### config.mk
export PLATFORM = asap7
export DESIGN_NAME = encoder42_filt
export DESIGN_NICKNAME = d
export VERILOG_FILES = /design/src/rtl/encoder_pkg.sv /design/src/rtl/encoder_stab_filter.sv /design/src/rtl/encoder42_filt.sv
export SDC_FILE = /design/constraint.sdc
export NUM_CORES = 1
export LEC_CHECK = 0
export ABC_AREA = 1
export BUFFER_PORTS_ARGS = -buffer_cell BUFx4_ASAP7_75t_R
export CAP_MARGIN = 10
export CORE_MARGIN = 2.5
export CORE_UTILIZATION = 47
export CORNER = WC
export CTS_CLUSTER_SIZE = 8
export DETAILED_ROUTE_END_ITERATION = 8
export GPL_TIMING_DRIVEN = 0
export PLACE_DENSITY = 0.76
export SLEW_MARGIN = 15
export SYNTH_ARGS = -nofsm -noshare
export SYNTH_HDL_FRONTEND = slang
export SYNTH_SLANG_ARGS = --single-unit
### constraint.sdc
# times in ps, capacitances in fF
create_clock -name clk -period 480 [get_ports clk]
set_input_delay 24 -clock clk [delete_from_list [all_inputs] [get_ports clk]]
set_output_delay 24 -clock clk [all_outputs]
set_load 1 [all_outputs]
### src/rtl/encoder_pkg.sv
// Shared types and helpers for the 4-to-2 request encoder.
// Latency: n/a (package only).
// Backpressure: n/a (package only).
//
// Contents: request/code widths, the encoded-value struct and a pure
// active-low priority encode function usable by RTL and models alike.
package encoder_pkg;

    localparam int REQ_W  = 4;
    localparam int CODE_W = 2;

    typedef struct packed {
        logic              any;
        logic [CODE_W-1:0] code;
    } enc_val_t;

    // Active-low priority encode: the highest index with a 0 wins.
    // Scanning upward lets later (higher) hits overwrite earlier ones.
    function automatic enc_val_t prio_enc4(input logic [REQ_W-1:0] req_n);
        enc_val_t r;
        r.any  = 1'b0;
        r.code = '0;
        for (int i = 0; i < REQ_W; i++) begin
            if (!req_n[i]) begin
                r.any  = 1'b1;
                r.code = CODE_W'(i);
            end
        end
        return r;
    endfunction

endpackage

### src/rtl/encoder_stab_filter.sv
// Stability filter: tracks a candidate encoded value and how many consecutive
// edges it has been seen. Latency: stable_o asserts combinationally in the
// cycle whose edge completes STABLE_CYCLES samples. Backpressure: none.
//
// Ports:
//   clk, rst_n  clock / async active-low reset
//   raw_i       unfiltered encoded value sampled every edge
//   stable_o    this edge completes (or continues) a run of STABLE_CYCLES
//   cand_o      the value that run refers to
module encoder_stab_filter
    import encoder_pkg::*;
#(
    parameter int STABLE_CYCLES = 3,
    parameter int CNT_W         = 4
) (
    input  logic     clk,
    input  logic     rst_n,
    input  enc_val_t raw_i,
    output logic     stable_o,
    output enc_val_t cand_o
);

    localparam logic [CNT_W-1:0] STABLE_C = CNT_W'(STABLE_CYCLES);

    enc_val_t         cand_q, cand_d;
    logic [CNT_W-1:0] cnt_q,  cnt_d;

    always_comb begin
        cand_d = cand_q;
        cnt_d  = cnt_q;
        if (raw_i != cand_q) begin
            cand_d = raw_i;
            cnt_d  = CNT_W'(1);
        end else if (cnt_q < STABLE_C) begin
            cnt_d = cnt_q + 1'b1;
        end
    end

    // Stability is judged on next-state so the committing edge is the one
    // that takes the Nth sample, not one edge later. Once saturated, cnt_d
    // holds STABLE_C only while raw still matches, so this also covers the
    // "cnt == STABLE_CYCLES and raw == candidate" case; cand_d equals raw
    // whenever stable_o is high.
    assign stable_o = (cnt_d == STABLE_C);
    assign cand_o   = cand_d;

    always_ff @(posedge clk or negedge rst_n) begin
        if (!rst_n) begin
            cand_q <= '0;
            cnt_q  <= '0;
        end else begin
            cand_q <= cand_d;
            cnt_q  <= cnt_d;
        end
    end

endmodule

### src/rtl/encoder42_filt.sv
// Registered, glitch-filtered 4-to-2 priority encoder emitting change events.
// Latency: STABLE_CYCLES edges from a raw change to vld.
// Backpressure: while vld is held off by rdy=0, newer stable values are
// coalesced (ovf set sticky) and the latest one is sent right after the handshake.
//
// Ports:
//   clk, rst_n  clock / async active-low reset
//   en          active-low enable (1 = treat as no request)
//   y_n[3:0]    active-low requests, bit 3 highest priority
//   code, any   committed encoded value (registered)
//   vld, rdy    event handshake
//   ovf         sticky: a stable change waited behind a pending event
module encoder42_filt
    import encoder_pkg::*;
#(
    parameter int STABLE_CYCLES = 3,
    parameter int CNT_W         = 4
) (
    input  logic              clk,
    input  logic              rst_n,
    input  logic              en,
    input  logic [REQ_W-1:0]  y_n,
    output logic [CODE_W-1:0] code,
    output logic              any,
    output logic              vld,
    input  logic              rdy,
    output logic              ovf
);

    localparam logic [0:0] ST_IDLE = 1'b0;
    localparam logic [0:0] ST_PEND = 1'b1;

    enc_val_t raw_val;
    enc_val_t cand_val;
    logic     stable;
    logic     new_val;

    // The committed value is exactly what code/any present, so one register
    // serves both roles.
    enc_val_t   com_q,   com_d;
    logic [0:0] state_q, state_d;
    logic       ovf_q,   ovf_d;

    assign raw_val = prio_enc4(en ? {REQ_W{1'b1}} : y_n);

    encoder_stab_filter #(
        .STABLE_CYCLES (STABLE_CYCLES),
        .CNT_W         (CNT_W)
    ) u_filt (
        .clk      (clk),
        .rst_n    (rst_n),
        .raw_i    (raw_val),
        .stable_o (stable),
        .cand_o   (cand_val)
    );

    assign new_val = stable && (cand_val != com_q);

    always_comb begin
        state_d = state_q;
        com_d   = com_q;
        ovf_d   = ovf_q;
        case (state_q)
            ST_IDLE: begin
                if (new_val) begin
                    com_d   = cand_val;
                    state_d = ST_PEND;
                end
            end
            ST_PEND: begin
                if (rdy) begin
                    // Back-to-back: reload in the accepting cycle, no bubble.
                    if (new_val) begin
                        com_d = cand_val;
                    end else begin
                        state_d = ST_IDLE;
                    end
                end else if (new_val) begin
                    // Held off; the filter keeps it stable so it is picked
                    // up once the pending event drains.
                    ovf_d = 1'b1;
                end
            end
            default: state_d = ST_IDLE;
        endcase
    end

    always_ff @(posedge clk or negedge rst_n) begin
        if (!rst_n) begin
            state_q <= ST_IDLE;
            com_q   <= '0;
            ovf_q   <= 1'b0;
        end else begin
            state_q <= state_d;
            com_q   <= com_d;
            ovf_q   <= ovf_d;
        end
    end

    assign code = com_q.code;
    assign any  = com_q.any;
    assign vld  = (state_q == ST_PEND);
    assign ovf  = ovf_q;

endmodule

[Word-level counts from Yosys, hierarchy flattened]
Cells that the tools add are included.
Word-level totals
  register bits: 12
  output and inout port bits: 5
  word-level logic and storage cells: 31
Operators by class
  $add $sub $neg: 1
  $lt $le $gt $ge: 1
  equal/unequal tests: 4
  mux-type cells: 14
  bitwise logic cells: 2
  reductions and logical operators: 2
Operator list (number)
  3-bit two-way mux: 7
  4-bit two-way mux: 3
  3-bit inequality test: 2
  3-bit case mux with 2 select lines: 1
  4-bit by 1-bit adder with 4-bit output (second input constant): 1
  4-bit by 2-bit == test with 1-bit output (second input constant): 1
  4-bit by 2-bit < comparator with 1-bit output (second input constant): 1
  3-bit AND reduction: 1
  1-bit two-way mux: 2
  2-bit inequality test (second input constant): 1
  1-bit inverter: 2
  1-bit case mux with 2 select lines: 1
  1-bit logical AND: 1

[Logic depth before layout (Yosys ltp)]
Gate-level depths: netlist of run 1.
  depth after elaboration: 12
  depth in mapped cells: 10

[Hierarchy]
A second synthesis of run 1 with hierarchy kept.
Unflattened totals
  cell total of the unflattened synthesis: 73
  area, all modules: 10.702 um^2
By module, submodules not included
  encoder42_filt: instances 1, cells an instance 41, area an instance 5.438 um^2, seq. area each 1.895 um^2
  encoder_stab_filter: instances 1, cells an instance 32, area an instance 5.263 um^2, seq. area each 2.654 um^2

[Least setup slack after synthesis of run 1]
Ideal clock, no wire load.
  path kind: register to register
  start: reg u_filt.cand_q[2] (netlist name)
  end: reg com_q, in the netlist any
  library setup time: 36.0 ps
  arrival: 298.2 ps
  data required time: 444.0 ps
  setup slack: 145.8 ps
  stages on the path, launching flop included: 8
  buffers on the path: 0
  clock period less this slack: 334.2 ps
  cells stage by stage: DFFASRHQNx1 > NAND2x1 > INVx1 > OAI21x1 > NOR2x2 > NAND3x1 > OAI21x1 > NAND2x2
On the way
  cells in the longest elaborated chain, start to end: 7
  elaborated cells between the ends (all ways): 9
  classes of those cells: eq/ne: 3; mux: 5; reduce/logical: 1
RTL lines
  start, declared: line encoder_stab_filter.sv:25  | enc_val_t cand_q, cand_d;
  start signal, assigned: line encoder_stab_filter.sv:52  | cand_q <= cand_d;
  3-bit inequality test: line encoder_stab_filter.sv:31  | if (raw_i != cand_q) begin
  4-bit two-way mux or 3-bit two-way mux (tied branches): line encoder_stab_filter.sv:31
  4-bit by 2-bit == test with 1-bit output or 3-bit inequality test (tied branches): line encoder_stab_filter.sv:44, encoder42_filt.sv:57
  1-bit logical AND: line encoder42_filt.sv:57  | assign new_val = stable && (cand_val != com_q);
  3-bit two-way mux *: line encoder42_filt.sv:65, encoder42_filt.sv:73
  3-bit two-way mux: line encoder42_filt.sv:71  | if (rdy) begin
  3-bit case mux with 2 select lines *: line encoder42_filt.sv:63  | case (state_q)
  end signal, assigned: line encoder42_filt.sv:95  | com_q <= com_d;
  end, declared: line encoder42_filt.sv:40  | enc_val_t com_q, com_d;
Every way passes the cells marked *; elsewhere a longest branch is shown, timed or not. The select of a mux whose other input is x is not followed.
A chain may end at the register's enable or synchronous reset.

[Worst setup path after layout of run 1]
  start: reg u_filt.cand_q[2] (netlist name)
  end: reg com_q, in the netlist code[1]
Same word-level chain as after synthesis.

==> load_flow_metrics.sql, run 1 <==
INSERT INTO impl_metrics (metric_group, metric, value, unit) VALUES
('clock_network', 'clk_latency', '59', 'ps'),
('placement', 'dpl.hpwl', '160', 'um'),
('global_routing', 'grt_pass1_vias', '753', ''),
('pwr', 'pwr_density_cell', '4250', 'nW/um^2'),
('critical_path', 'cp_slowest_cell', 'DFFASRHQNx1', ''),
('synthesis', 'ys_types', '17', ''),
('clock_network', 'cts.htree.levels', '1', ''),
('synthesis', 'synth_xor_xnor_area_share', '5.86', '%'),
('clock_network', 'clock-root-buffer', 'BUFx2', ''),
('synthesis', 'synth_top_area_cell', 'DFFASRHQNx1', ''),
('routing', 'postRouteAntennaNets', '0', ''),
('synthesis', 'synthesis.area_per_instance', '0.139', 'um^2'),
('critical_path', 'setup.worst_path.end', 'code[1]', ''),
('critical_path', 'end_kind', 'register', ''),
('critical_path', 'timing.critical_path.required', '512', 'ps'),
('routing', 'drt_first_pass_iters', '2', ''),
('synthesis', 'ys_top_cells_by_count', '15 x INVx1, 12 x DFFASRHQNx1, 10 x NAND2x1', ''),
('routing', 'vias_per_cell', '5.01', ''),
('layout', 'fillerInstances', '129', ''),
('critical_path', 'r2r_start', 'u_filt.cand_q[2]', ''),
('sta', 'tightestPinTransition', '84.7', 'ps'),
('synthesis', 'basic_gate_share_of_the_synthesized_area_counting_and_or_nand_and_nor_cells', '28.9', '%'),
('clock_network', 'ctsResizeCount', '0', ''),
('pwr', 'max-vdd-ir-drop', '0.00213', 'V'),
('pwr', 'p_leak', '134', 'nW'),
('synthesis', 'yosys.area_share.adder', '0', '%'),
('routing', 'vias', '717', ''),
('die', 'die_h', '9.83', 'um'),
('sta', 'fmaxAchievable', '2.81', 'GHz'),
('clock_network', 'cts_hold_buf', '4', ''),
('synthesis', 'synth_top_flop_cell', 'DFFASRHQNx1', ''),
('flow_run', 'maximum_capacitance_violations', '0', ''),
('critical_path', 'r2r_end', 'code[1]', ''),
('routing', 'wl_m3', '103', 'um'),
('sta', 'fin_skew', '4.03', 'ps'),
('synthesis', 'ys_async_sr_fraction', '100', '%'),
('sta', 'setup_tns', '0', 'ps'),
('synthesis', 'sequential_share_of_the_synthesized_area', '41.5', '%'),
('clock_network', 'tritoncts', 'done', ''),
('die', 'die_width', '9.83', 'um'),
('layout', 'area_growth', '29.3', '%'),
('routing', 'wl_per_instance', '1.34', 'um'),
('routing', 'routed-wl-m4', '15', 'um'),
('clock_network', 'path_clk_slew', '33', 'ps'),
('sta', 'timing.final.crit_share', '74.1', '%'),
('die', 'core-area', '21.8', 'um^2'),
('synthesis', 'largest_family_of_logic_cells_by_synthesized_area', 'simple AND/OR/NAND/NOR gates', ''),
('critical_path', 'timing.setup.critical_path_class', 'reg -> reg', ''),
('critical_path', 'critical_path_peak_fanout', '4', ''),
('synthesis', 'ys_warn_count', '1', ''),
('die', 'floorplan.initialDensity', '50.2', '%'),
('routing', 'totalWireLength', '192', 'um'),
('clock_network', 'cts_buffers', '3', ''),
('routing', 'detail_route.iter0.violations', '13', ''),
('layout', 'drive_gt1_share', '33.0', '%'),
('routing', 'drt-m2-wl', '64', 'um'),
('routing', 'drt_drc_violations_left', '0', ''),
('run_status', 'status', 'complete, no violations', ''),
('global_routing', 'grtUsageTotal', '2.63', '%'),
('critical_path', 'worst-r2r-setup-slack', '124', 'ps'),
('sta', 'final.min_clock_period', '356', 'ps'),
('critical_path', 'cp_slowest_stage_delay', '113', 'ps'),
('critical_path', 'r2r.worst_path.cells', '7', ''),
('critical_path', 'crit_path_frequent_cell', 'OAI21x1', ''),
('global_routing', 'globalRoute.totalOverflow', '0', ''),
('critical_path', 'critical_path_arrival', '387', 'ps'),
('global_routing', 'grt_pass1_wl', '337', 'um'),
('critical_path', 'start_kind', 'register', ''),
('clock_network', 'clock_path_buffers', '2', ''),
('die', 'pin_count', '13', ''),
('critical_path', 'setup.worst_path.start', 'u_filt.cand_q[2]', '');
==> cells in the final DEF, fill, tap and decap left out, drive strengths merged <==
| cell type | synthesis | layout |
|---|---|---|
| AO21 | 2 | 2 |
| OA21 | 2 | 2 |
| OAI21 | 6 | 6 |
| XNOR2 | 1 | 1 |
| INV | 19 | 19 |
| BUF | 0 | 19 |
| NAND2 | 14 | 14 |
| TIEHI | 1 | 12 |
| DFFASRHQN | 12 | 12 |
| NOR2 | 4 | 4 |
| NAND3 | 5 | 5 |
| AND2 | 1 | 1 |
| XOR2 | 3 | 3 |
| AOI21 | 5 | 5 |
| AND3 | 4 | 4 |
==> layout make-up <==
type / count / area [um^2] / share of cell area [%]
Sequential cell: 12 / 4.55 / 32.1
Inverter: 19 / 0.889 / 6.28
Tie cell: 12 / 0.525 / 3.71
Timing Repair Buffer: 16 / 1.52 / 10.7
Multi-Input combinational cell: 47 / 5.47 / 38.6
Tap cell: 34 / 0.991 / 7.00
Clock buffer: 3 / 0.219 / 1.54
==> cell families (layout without fill, tap and decap cells) <==
group                     after synthesis  count (layout)
and+or+nand+nor                        28              28
buffers and inverters                  19              38
AOI/OAI and AO/OA                      15              15
DFF                                    12              12
xor gates and xnor gates                4               4
other                                   1              12
==> report_power, final <==
| group | switching (mW) | internal (mW) | leakage, nW |
|---|---|---|---|
| registers | 0.00164 | 0.0200 | 25.3 |
| logic | 0.0141 | 0.0123 | 106 |
| clock network | 0.00703 | 0.00501 | 2.83 |
| total | 0.0228 | 0.0373 | 134 |
==> per-layer routing <==
layer / up-vias / global-route usage (%) / part of all wire [%]
M1: 289 / - / -
M2: 393 / 4.72 / 33
M3: 23 / 5.46 / 54
M4: 12 / 1.69 / 7.8
M5: 0 / 0.956 / 4.7
M6: 0 / 0 / 0
M7: - / 0 / 0
==> how the worst min path moves through the flow <==
| stage | start | to | depth (start not counted) |
|---|---|---|---|
| 2_1_floorplan | rst_n | any | 0 |
| 3_3_place_gp | rst_n | u_filt.cnt_q[2] | 1 |
| 3_5_place_dp | rst_n | u_filt.cnt_q[3] | 1 |
| 4_1_cts | y_n[3] | u_filt.cand_q[1] | 2 |
| 5_1_grt | y_n[3] | u_filt.cand_q[1] | 2 |
| 6_report | y_n[3] | u_filt.cand_q[1] | 2 |
==> worst max-delay path: cells and delay by family (launching register included) <==
kind	cells	cell delay [ps]
simple gates	4	134
flops	1	113
compound gates	2	60
buf+inv	1	21
==> sequential cells by signal (all words and copies together) (netlist names) <==
signal,cells
any,1
ovf,1
code,2
u_filt.cnt_q,4
vld,1
u_filt.cand_q,3
==> stage by stage <==
stage	util, %	area [um^2]	instances	hold slack (ps)	setup slack [ps]
CTS	64.9	14.2	143	3.29	121
finish	64.9	14.2	143	3.73	124
global route	64.9	14.2	143	2.76	112
detailed placement	62.6	13.6	136	33.5	108
floorplan	-	11.4	90	-4.25	146
global placement	62.6	13.6	136	33.0	113
(Power assumes the default switching activity.)
==> inputs of run 2 (changes only) <==
clock period = 360 ps   (was 480 ps; I/O delays follow)
==> run 2 against run 1 <==
  * Maximum frequency rose by 3.4%
  * Die area did not move
  * Final area is 2.5% higher
  * Combinational power is 38% higher
  * Critical path depth increased by 1
  * Sequential power is 33% higher
  * Register-to-register slack worse by 110 ps
  * Global-route usage about the same
  * Critical path type unchanged
  * Largest cell class unchanged
  * Largest power group unchanged
==> load_flow_metrics.sql, run 2 (same netlist as run 1, synthesis figures left out) <==
INSERT INTO impl_metrics (metric_group, metric, value, unit) VALUES
('critical_path', 'start_kind', 'register', ''),
('routing', 'postRouteAntennaNets', '0', ''),
('global_routing', 'grt_pass1_vias', '757', ''),
('global_routing', 'grt_max_degree', '13', ''),
('critical_path', 'end_kind', 'register', ''),
('layout', 'largest_reg_flops', '4', ''),
('die', 'floorplan.initialDensity', '50.2', '%'),
('placement', 'dpl.hpwl', '160', 'um'),
('placement', 'pre_cts_ws', '-5.78', 'ps'),
('clock_network', 'numClockSinks', '12', ''),
('die', 'die_width', '9.83', 'um'),
('routing', 'vias_per_cell', '4.90', ''),
('placement', 'placed_area', '13.6', 'um^2'),
('die', 'die_h', '9.83', 'um'),
('pwr', 'max-vdd-ir-drop', '0.00285', 'V'),
('die', 'pin_count', '13', ''),
('layout', 'finish.instance_area', '14.5', 'um^2'),
('die', 'std_cell_rows', '17', ''),
('min_path', 'hold_path.class', 'in -> reg', ''),
('critical_path', 'top_family_by_delay_on_critical_path', 'simple AND/OR/NAND/NOR gates', ''),
('layout', 'finish.utilization', '66.5', '%'),
('routing', 'wl_per_instance', '1.32', 'um'),
('sta', 'setup_tns', '0', 'ps'),
('layout', 'fillerInstances', '127', ''),
('sta', 'tightestPinTransition', '83.0', 'ps'),
('layout', 'regMostFlops', 'u_filt.cnt_q', ''),
('clock_network', 'cts.htree.levels', '1', ''),
('layout', 'drive_gt1_share', '35.7', '%'),
('die', 'core-area', '21.8', 'um^2'),
('global_routing', 'globalRoute.totalOverflow', '0', ''),
('sta', 'timing_hold_violations_final', '0', ''),
('pwr', 'pwr-share-comb', '44.9', '%'),
('sta', 'final_critical_path_setup_slack', '15.9', 'ps'),
('critical_path', 'timing.setup.critical_path_class', 'reg -> reg', ''),
('pwr', 'clkPwrFrac', '19.8', '%'),
('clock_network', 'clock_path_buffers', '2', ''),
('critical_path', 'cp_slowest_stage_delay', '93', 'ps'),
('sta', 'timing.final.crit_share', '95.6', '%'),
('pwr', 'p_sw_share', '38.3', '%'),
('clock_network', 'clk_latency', '59', 'ps'),
('critical_path', 'critical_path_buf_inv_count', '2', ''),
('clock_network', 'cts_buffers', '3', ''),
('pwr', 'switchingPower', '0.0312', 'mW'),
('die', 'design.die.area', '96.6', 'um^2'),
('critical_path', 'cp_slowest_cell', 'DFFASRHQNx1', ''),
('clock_network', 'clock-root-buffer', 'BUFx2', ''),
('layout', 'layout.cells.most_common_list', '15 x INVx1, 12 x DFFASRHQNx1, 12 x TIEHIx1, 12 x BUFx4', ''),
('routing', 'drt_drc_violations_left', '0', ''),
('layout', 'final_antenna_diode_count', '0', ''),
('sta', 'fmaxAchievable', '2.91', 'GHz'),
('run_status', 'status', 'complete, no violations', ''),
('critical_path', 'timing.critical_path.required', '391', 'ps'),
('layout', 'area_growth', '32.5', '%'),
('layout', 'final_nets', '122', ''),
('critical_path', 'critical_path_arrival', '375', 'ps'),
('clock_network', 'tritoncts', 'done', ''),
('pwr', 'power.total', '0.0815', 'mW'),
('global_routing', 'grtUsageTotal', '2.65', '%'),
('routing', 'detail_route.iter0.violations', '38', ''),
('flow_run', 'maximum_capacitance_violations', '0', ''),
('sta', 'drv_slew', '0', ''),
('sta', 'worst_case_headroom_to_the_max_slew_limit', '74.1', '%'),
('sta', 'final.min_clock_period', '344', 'ps'),
('pwr', 'pwr_density_cell', '5620', 'nW/um^2'),
('critical_path', 'timing.critical_path.cells', 'INVx2 -> XOR2x2 -> AOI21x1 -> NAND2x2 -> INVx1 -> NOR2x2 -> NAND3x1 -> NAND2x2', ''),
('routing', 'totalWireLength', '192', 'um'),
('layout', 'final_common_cell', 'INVx1', ''),
('routing', 'drt_first_pass_iters', '2', ''),
('sta', 'grt_setup_unrepaired', 'no', ''),
('routing', 'vias', '716', ''),
('sta', 'setup_violations', '0', ''),
('placement', 'port_buffers', '12', ''),
('pwr', 'p_leak', '138', 'nW'),
('pwr', 'internal_power', '0.0501', 'mW'),
('sta', 'fin_skew', '4.06', 'ps'),
('critical_path', 'critical_path_peak_fanout', '4', ''),
('global_routing', 'grt_pass1_wl', '339', 'um'),
('pwr', 'pwr-share-seq', '35.3', '%'),
('critical_path', 'crit_path_frequent_cell', 'NAND2x2', ''),
('placement', 'gp_congestion', '0.488', ''),
('clock_network', 'path_clk_slew', '33', 'ps');
## run 2: worst register-to-register path, stage by stage, from the launching register on
cell         delay (ps)
DFFASRHQNx1          93
INVx2                24
XOR2x2               54
AOI21x1              19
NAND2x2              27
INVx1                24
NOR2x2               31
NAND3x1              27
NAND2x2              18
## run 2: repair_timing
| item | in CTS | in global routing |
|---|---|---|
| hold buffers | 6 | 0 |
| setup buffers | 0 | 1 |
| gates resized for setup | 0 | 1 |
| endpoints found under the setup margin | 0 | 3 |
| endpoints found under the hold margin | 15 | 0 |
## run 2: cell type report
type                            instances  area [um^2]  share of cell area [%]
Multi-Input combinational cell         47         5.60                    38.6
Sequential cell                        12         4.55                    31.4
Timing Repair Buffer                   19         1.74                    12.0
Tap cell                               34        0.991                    6.83
Inverter                               19        0.889                    6.13
Tie cell                               12        0.525                    3.62
Clock buffer                            3        0.219                    1.51
## run 2: path summary, 6_finish.rpt
check                           startpoint                to  slack [ps]  cells after the start
worst max register to register     code[1]               any          16                      8
min in group asynchronous            rst_n   u_filt.cnt_q[2]          12                      3
max in group asynchronous            rst_n               ovf         320                      3
worst min-delay path                    en  u_filt.cand_q[2]          11                      3
worst min register to register         ovf               ovf          99                      2
worst max-delay path               code[1]               any          16                      8
## run 2: routing by layer
layer  up-vias  GRT usage [%]  wire, um
M1         294              -         -
M2         387           4.68        61
M3          23           5.71       108
M4          12           1.69        15
M5           0          0.748         6
M6           0              0         0
M7           -              0         0
## run 2: stage by stage
step                hold WS, ps  instances
finish                     11.2        146
global route               10.9        146
CTS                        10.5        145
detailed placement         27.5        136
global placement           27.0        136
floorplan                 -10.2         90
## run 2: power by group through the flow
stage	Clock, mW	Sequential, mW	Combinational [mW]
after global placement	0	0.0293	0.0346
after global routing	0.0173	0.0289	0.0389
after floorplan	0	0.0292	0.0257
after CTS	0.0163	0.0289	0.0361
final	0.0161	0.0288	0.0366
after detailed placement	0	0.0294	0.0350
==> inputs of run 3 (changes only) <==
SETUP_SLACK_MARGIN = 20.0   (was default)
==> run 3 against run 2 <==
  * Hold slack worse by 1.0 ps
  * Register-to-register slack gained 9.6 ps
  * Wire length up 2.1%
  * Power is 2.6% higher
  * Largest power group unchanged
  * Sequential share of layout area fell by 0.56 points
  * Core utilization grew 1.2 points
  * Final area increased by 1.8%
  * Setup slack better by 9.6 ps
  * Critical path type unchanged
  * Sequential cell count unchanged
==> load_flow_metrics.sql, run 3 (same netlist as run 1, synthesis figures left out) <==
INSERT INTO impl_metrics (metric_group, metric, value, unit) VALUES
('routing', 'postRouteAntennaNets', '0', ''),
('global_routing', 'grtUsageTotal', '2.67', '%'),
('sta', 'fin_skew', '4.33', 'ps'),
('clock_network', 'clock-root-buffer', 'BUFx2', ''),
('pwr', 'p_leak', '144', 'nW'),
('die', 'die_width', '9.83', 'um'),
('sta', 'tightestPinTransition', '84.3', 'ps'),
('routing', 'drt_first_pass_iters', '2', ''),
('clock_network', 'path_clk_slew', '32', 'ps'),
('routing', 'drt_drc_violations_left', '0', ''),
('layout', 'multi_input_area', '5.60', 'um^2'),
('clock_network', 'clock_path_buffers', '2', ''),
('routing', 'totalWireLength', '196', 'um'),
('layout', 'final_common_cell', 'INVx1', ''),
('min_path', 'hold_path.class', 'in -> reg', ''),
('die', 'floorplan.initialDensity', '50.2', '%'),
('layout', 'regMostFlops', 'u_filt.cnt_q', ''),
('clock_network', 'tritoncts', 'done', ''),
('sta', 'fin_hold_ws', '10.2', 'ps'),
('clock_network', 'cts_buffers', '3', ''),
('critical_path', 'start_kind', 'register', ''),
('sta', 'drv_slew', '0', ''),
('critical_path', 'timing.setup.critical_path_class', 'reg -> reg', ''),
('layout', 'fillerInstances', '123', ''),
('placement', 'dpl.hpwl', '160', 'um'),
('critical_path', 'end_kind', 'register', ''),
('sta', 'timing.final.crit_share', '92.9', '%'),
('sta', 'final.min_clock_period', '335', 'ps'),
('clock_network', 'cts.htree.levels', '1', ''),
('routing', 'wl_per_instance', '1.32', 'um'),
('global_routing', 'globalRoute.totalOverflow', '0', ''),
('min_path', 'startpoint_of_the_tightest_hold_check_path', 'en', ''),
('critical_path', 'critical_path_peak_fanout', '4', ''),
('pwr', 'max-vdd-ir-drop', '0.00287', 'V'),
('sta', 'fmaxAchievable', '2.99', 'GHz'),
('clock_network', 'clk_latency', '59', 'ps'),
('layout', 'final_cell_count_without_fillers', '149', ''),
('critical_path', 'setup.worst_path.start', 'u_filt.cand_q[2]', ''),
('layout', 'area_growth', '34.9', '%'),
('placement', 'gp_congestion', '0.488', ''),
('global_routing', 'grt_pass1_vias', '763', ''),
('die', 'pin_count', '13', ''),
('global_routing', 'grt_pass1_wl', '342', 'um'),
('die', 'core-area', '21.8', 'um^2'),
('routing', 'vias', '745', ''),
('critical_path', 'r2r_start', 'u_filt.cand_q[2]', ''),
('sta', 'timing_hold_violations_final', '0', ''),
('die', 'design.die.area', '96.6', 'um^2'),
('critical_path', 'timing.critical_path.required', '392', 'ps'),
('pwr', 'power.total', '0.0836', 'mW'),
('routing', 'detail_route.iter0.violations', '22', ''),
('flow_run', 'maximum_capacitance_violations', '0', ''),
('layout', 'drive_gt1_share', '39.1', '%'),
('placement', 'port_buffers', '12', ''),
('sta', 'setup_violations', '0', ''),
('sta', 'grt_setup_unrepaired', 'yes', ''),
('sta', 'worst_case_headroom_to_the_max_slew_limit', '73.7', '%'),
('clock_network', 'numClockSinks', '12', ''),
('layout', 'final_nets', '125', ''),
('layout', 'layout.cells.most_common_list', '13 x INVx1, 12 x DFFASRHQNx1, 12 x TIEHIx1, 12 x BUFx2, 12 x BUFx4', ''),
('run_status', 'status', 'complete, no violations', ''),
('global_routing', 'grt_max_degree', '13', ''),
('die', 'die_h', '9.83', 'um'),
('critical_path', 'critical_path_arrival', '367', 'ps'),
('pwr', 'pwr_density_cell', '5660', 'nW/um^2'),
('layout', 'final_antenna_diode_count', '0', ''),
('die', 'std_cell_rows', '17', ''),
('placement', 'placed_cells', '136', ''),
('layout', 'largest_reg_flops', '4', ''),
('layout', 'area.sequential', '4.55', 'um^2'),
('routing', 'vias_per_cell', '5.00', '');
==> run 3: cell types whose count changed in the layout (fill, tap and decap cells not counted) <==
| cell | change |
|---|---|
| BUFx2 | +2 |
| BUFx3 | +1 |
| INVx1 | -2 |
| INVx2 | +2 |
==> run 3: worst max-delay path, cell delays in order (launching register included) <==
cell and delay (ps):
DFFASRHQNx1 103, BUFx3 41, INVx2 11, NAND2x1 14, AOI21x1 32, NAND3x1 28
NOR2x2 31, NAND3x1 27, NAND2x2 18
==> run 3: layout make-up <==
class / instances / area share [%]
flip-flops and latches: 12 / 30.8
well taps: 34 / 6.71
inverters: 19 / 6.22
tie cells: 12 / 3.55
repair buffers: 22 / 13.3
multi-input cells: 47 / 37.9
clock buffers: 3 / 1.48
==> run 3: power by group <==
group	total, mW	internal, mW	switching, mW
clock network	0.0162	0.00669	0.00946
registers	0.0287	0.0266	0.00210
logic	0.0388	0.0182	0.0205
total	0.0836	0.0515	0.0320
==> run 3: per-stage QoR <==
step | setup TNS [ps] | util [%] | worst slack (ps) | instance area, um^2
floorplan | 0 | - | 25.8 | 11.4
global placement | -1.86 | 62.6 | -1.11 | 13.6
detailed placement | -15.0 | 62.6 | -5.78 | 13.6
CTS | 0 | 66.6 | 20.2 | 14.5
global route | 0 | 67.7 | 10.4 | 14.8
finish | 0 | 67.7 | 25.5 | 14.8
==> run 3: path summary, 6_finish.rpt <==
| check | end | slack [ps] | cells past startpoint |
|---|---|---|---|
| setup / recovery | code[0] | 25 | 8 |
| min in group asynchronous | u_filt.cnt_q[2] | 12 | 3 |
| max in group asynchronous | ovf | 319 | 3 |
| hold reg to reg | ovf | 100 | 2 |
| setup reg to reg | code[0] | 25 | 8 |
| hold / removal | u_filt.cand_q[2] | 10 | 3 |
==> run 3: repair_timing <==
item | 4_1_cts | 5_1_grt
hold buffers | 6 | 0
endpoints found under the hold margin | 15 | 0
pin swaps | 0 | 9
endpoints found under the setup margin | 3 | 3
setup buffers | 1 | 3
gates resized for setup | 2 | 1
==> run 3: routing by layer <==
layer / GRT usage (%) / wire [um] / vias up
M4: 1.69 / 18 / 12
M7: 0 / 0 / -
M6: 0 / 0 / 0
M2: 4.76 / 61 / 403
M5: 0.748 / 6 / 0
M3: 5.74 / 109 / 30
M1: - / - / 300
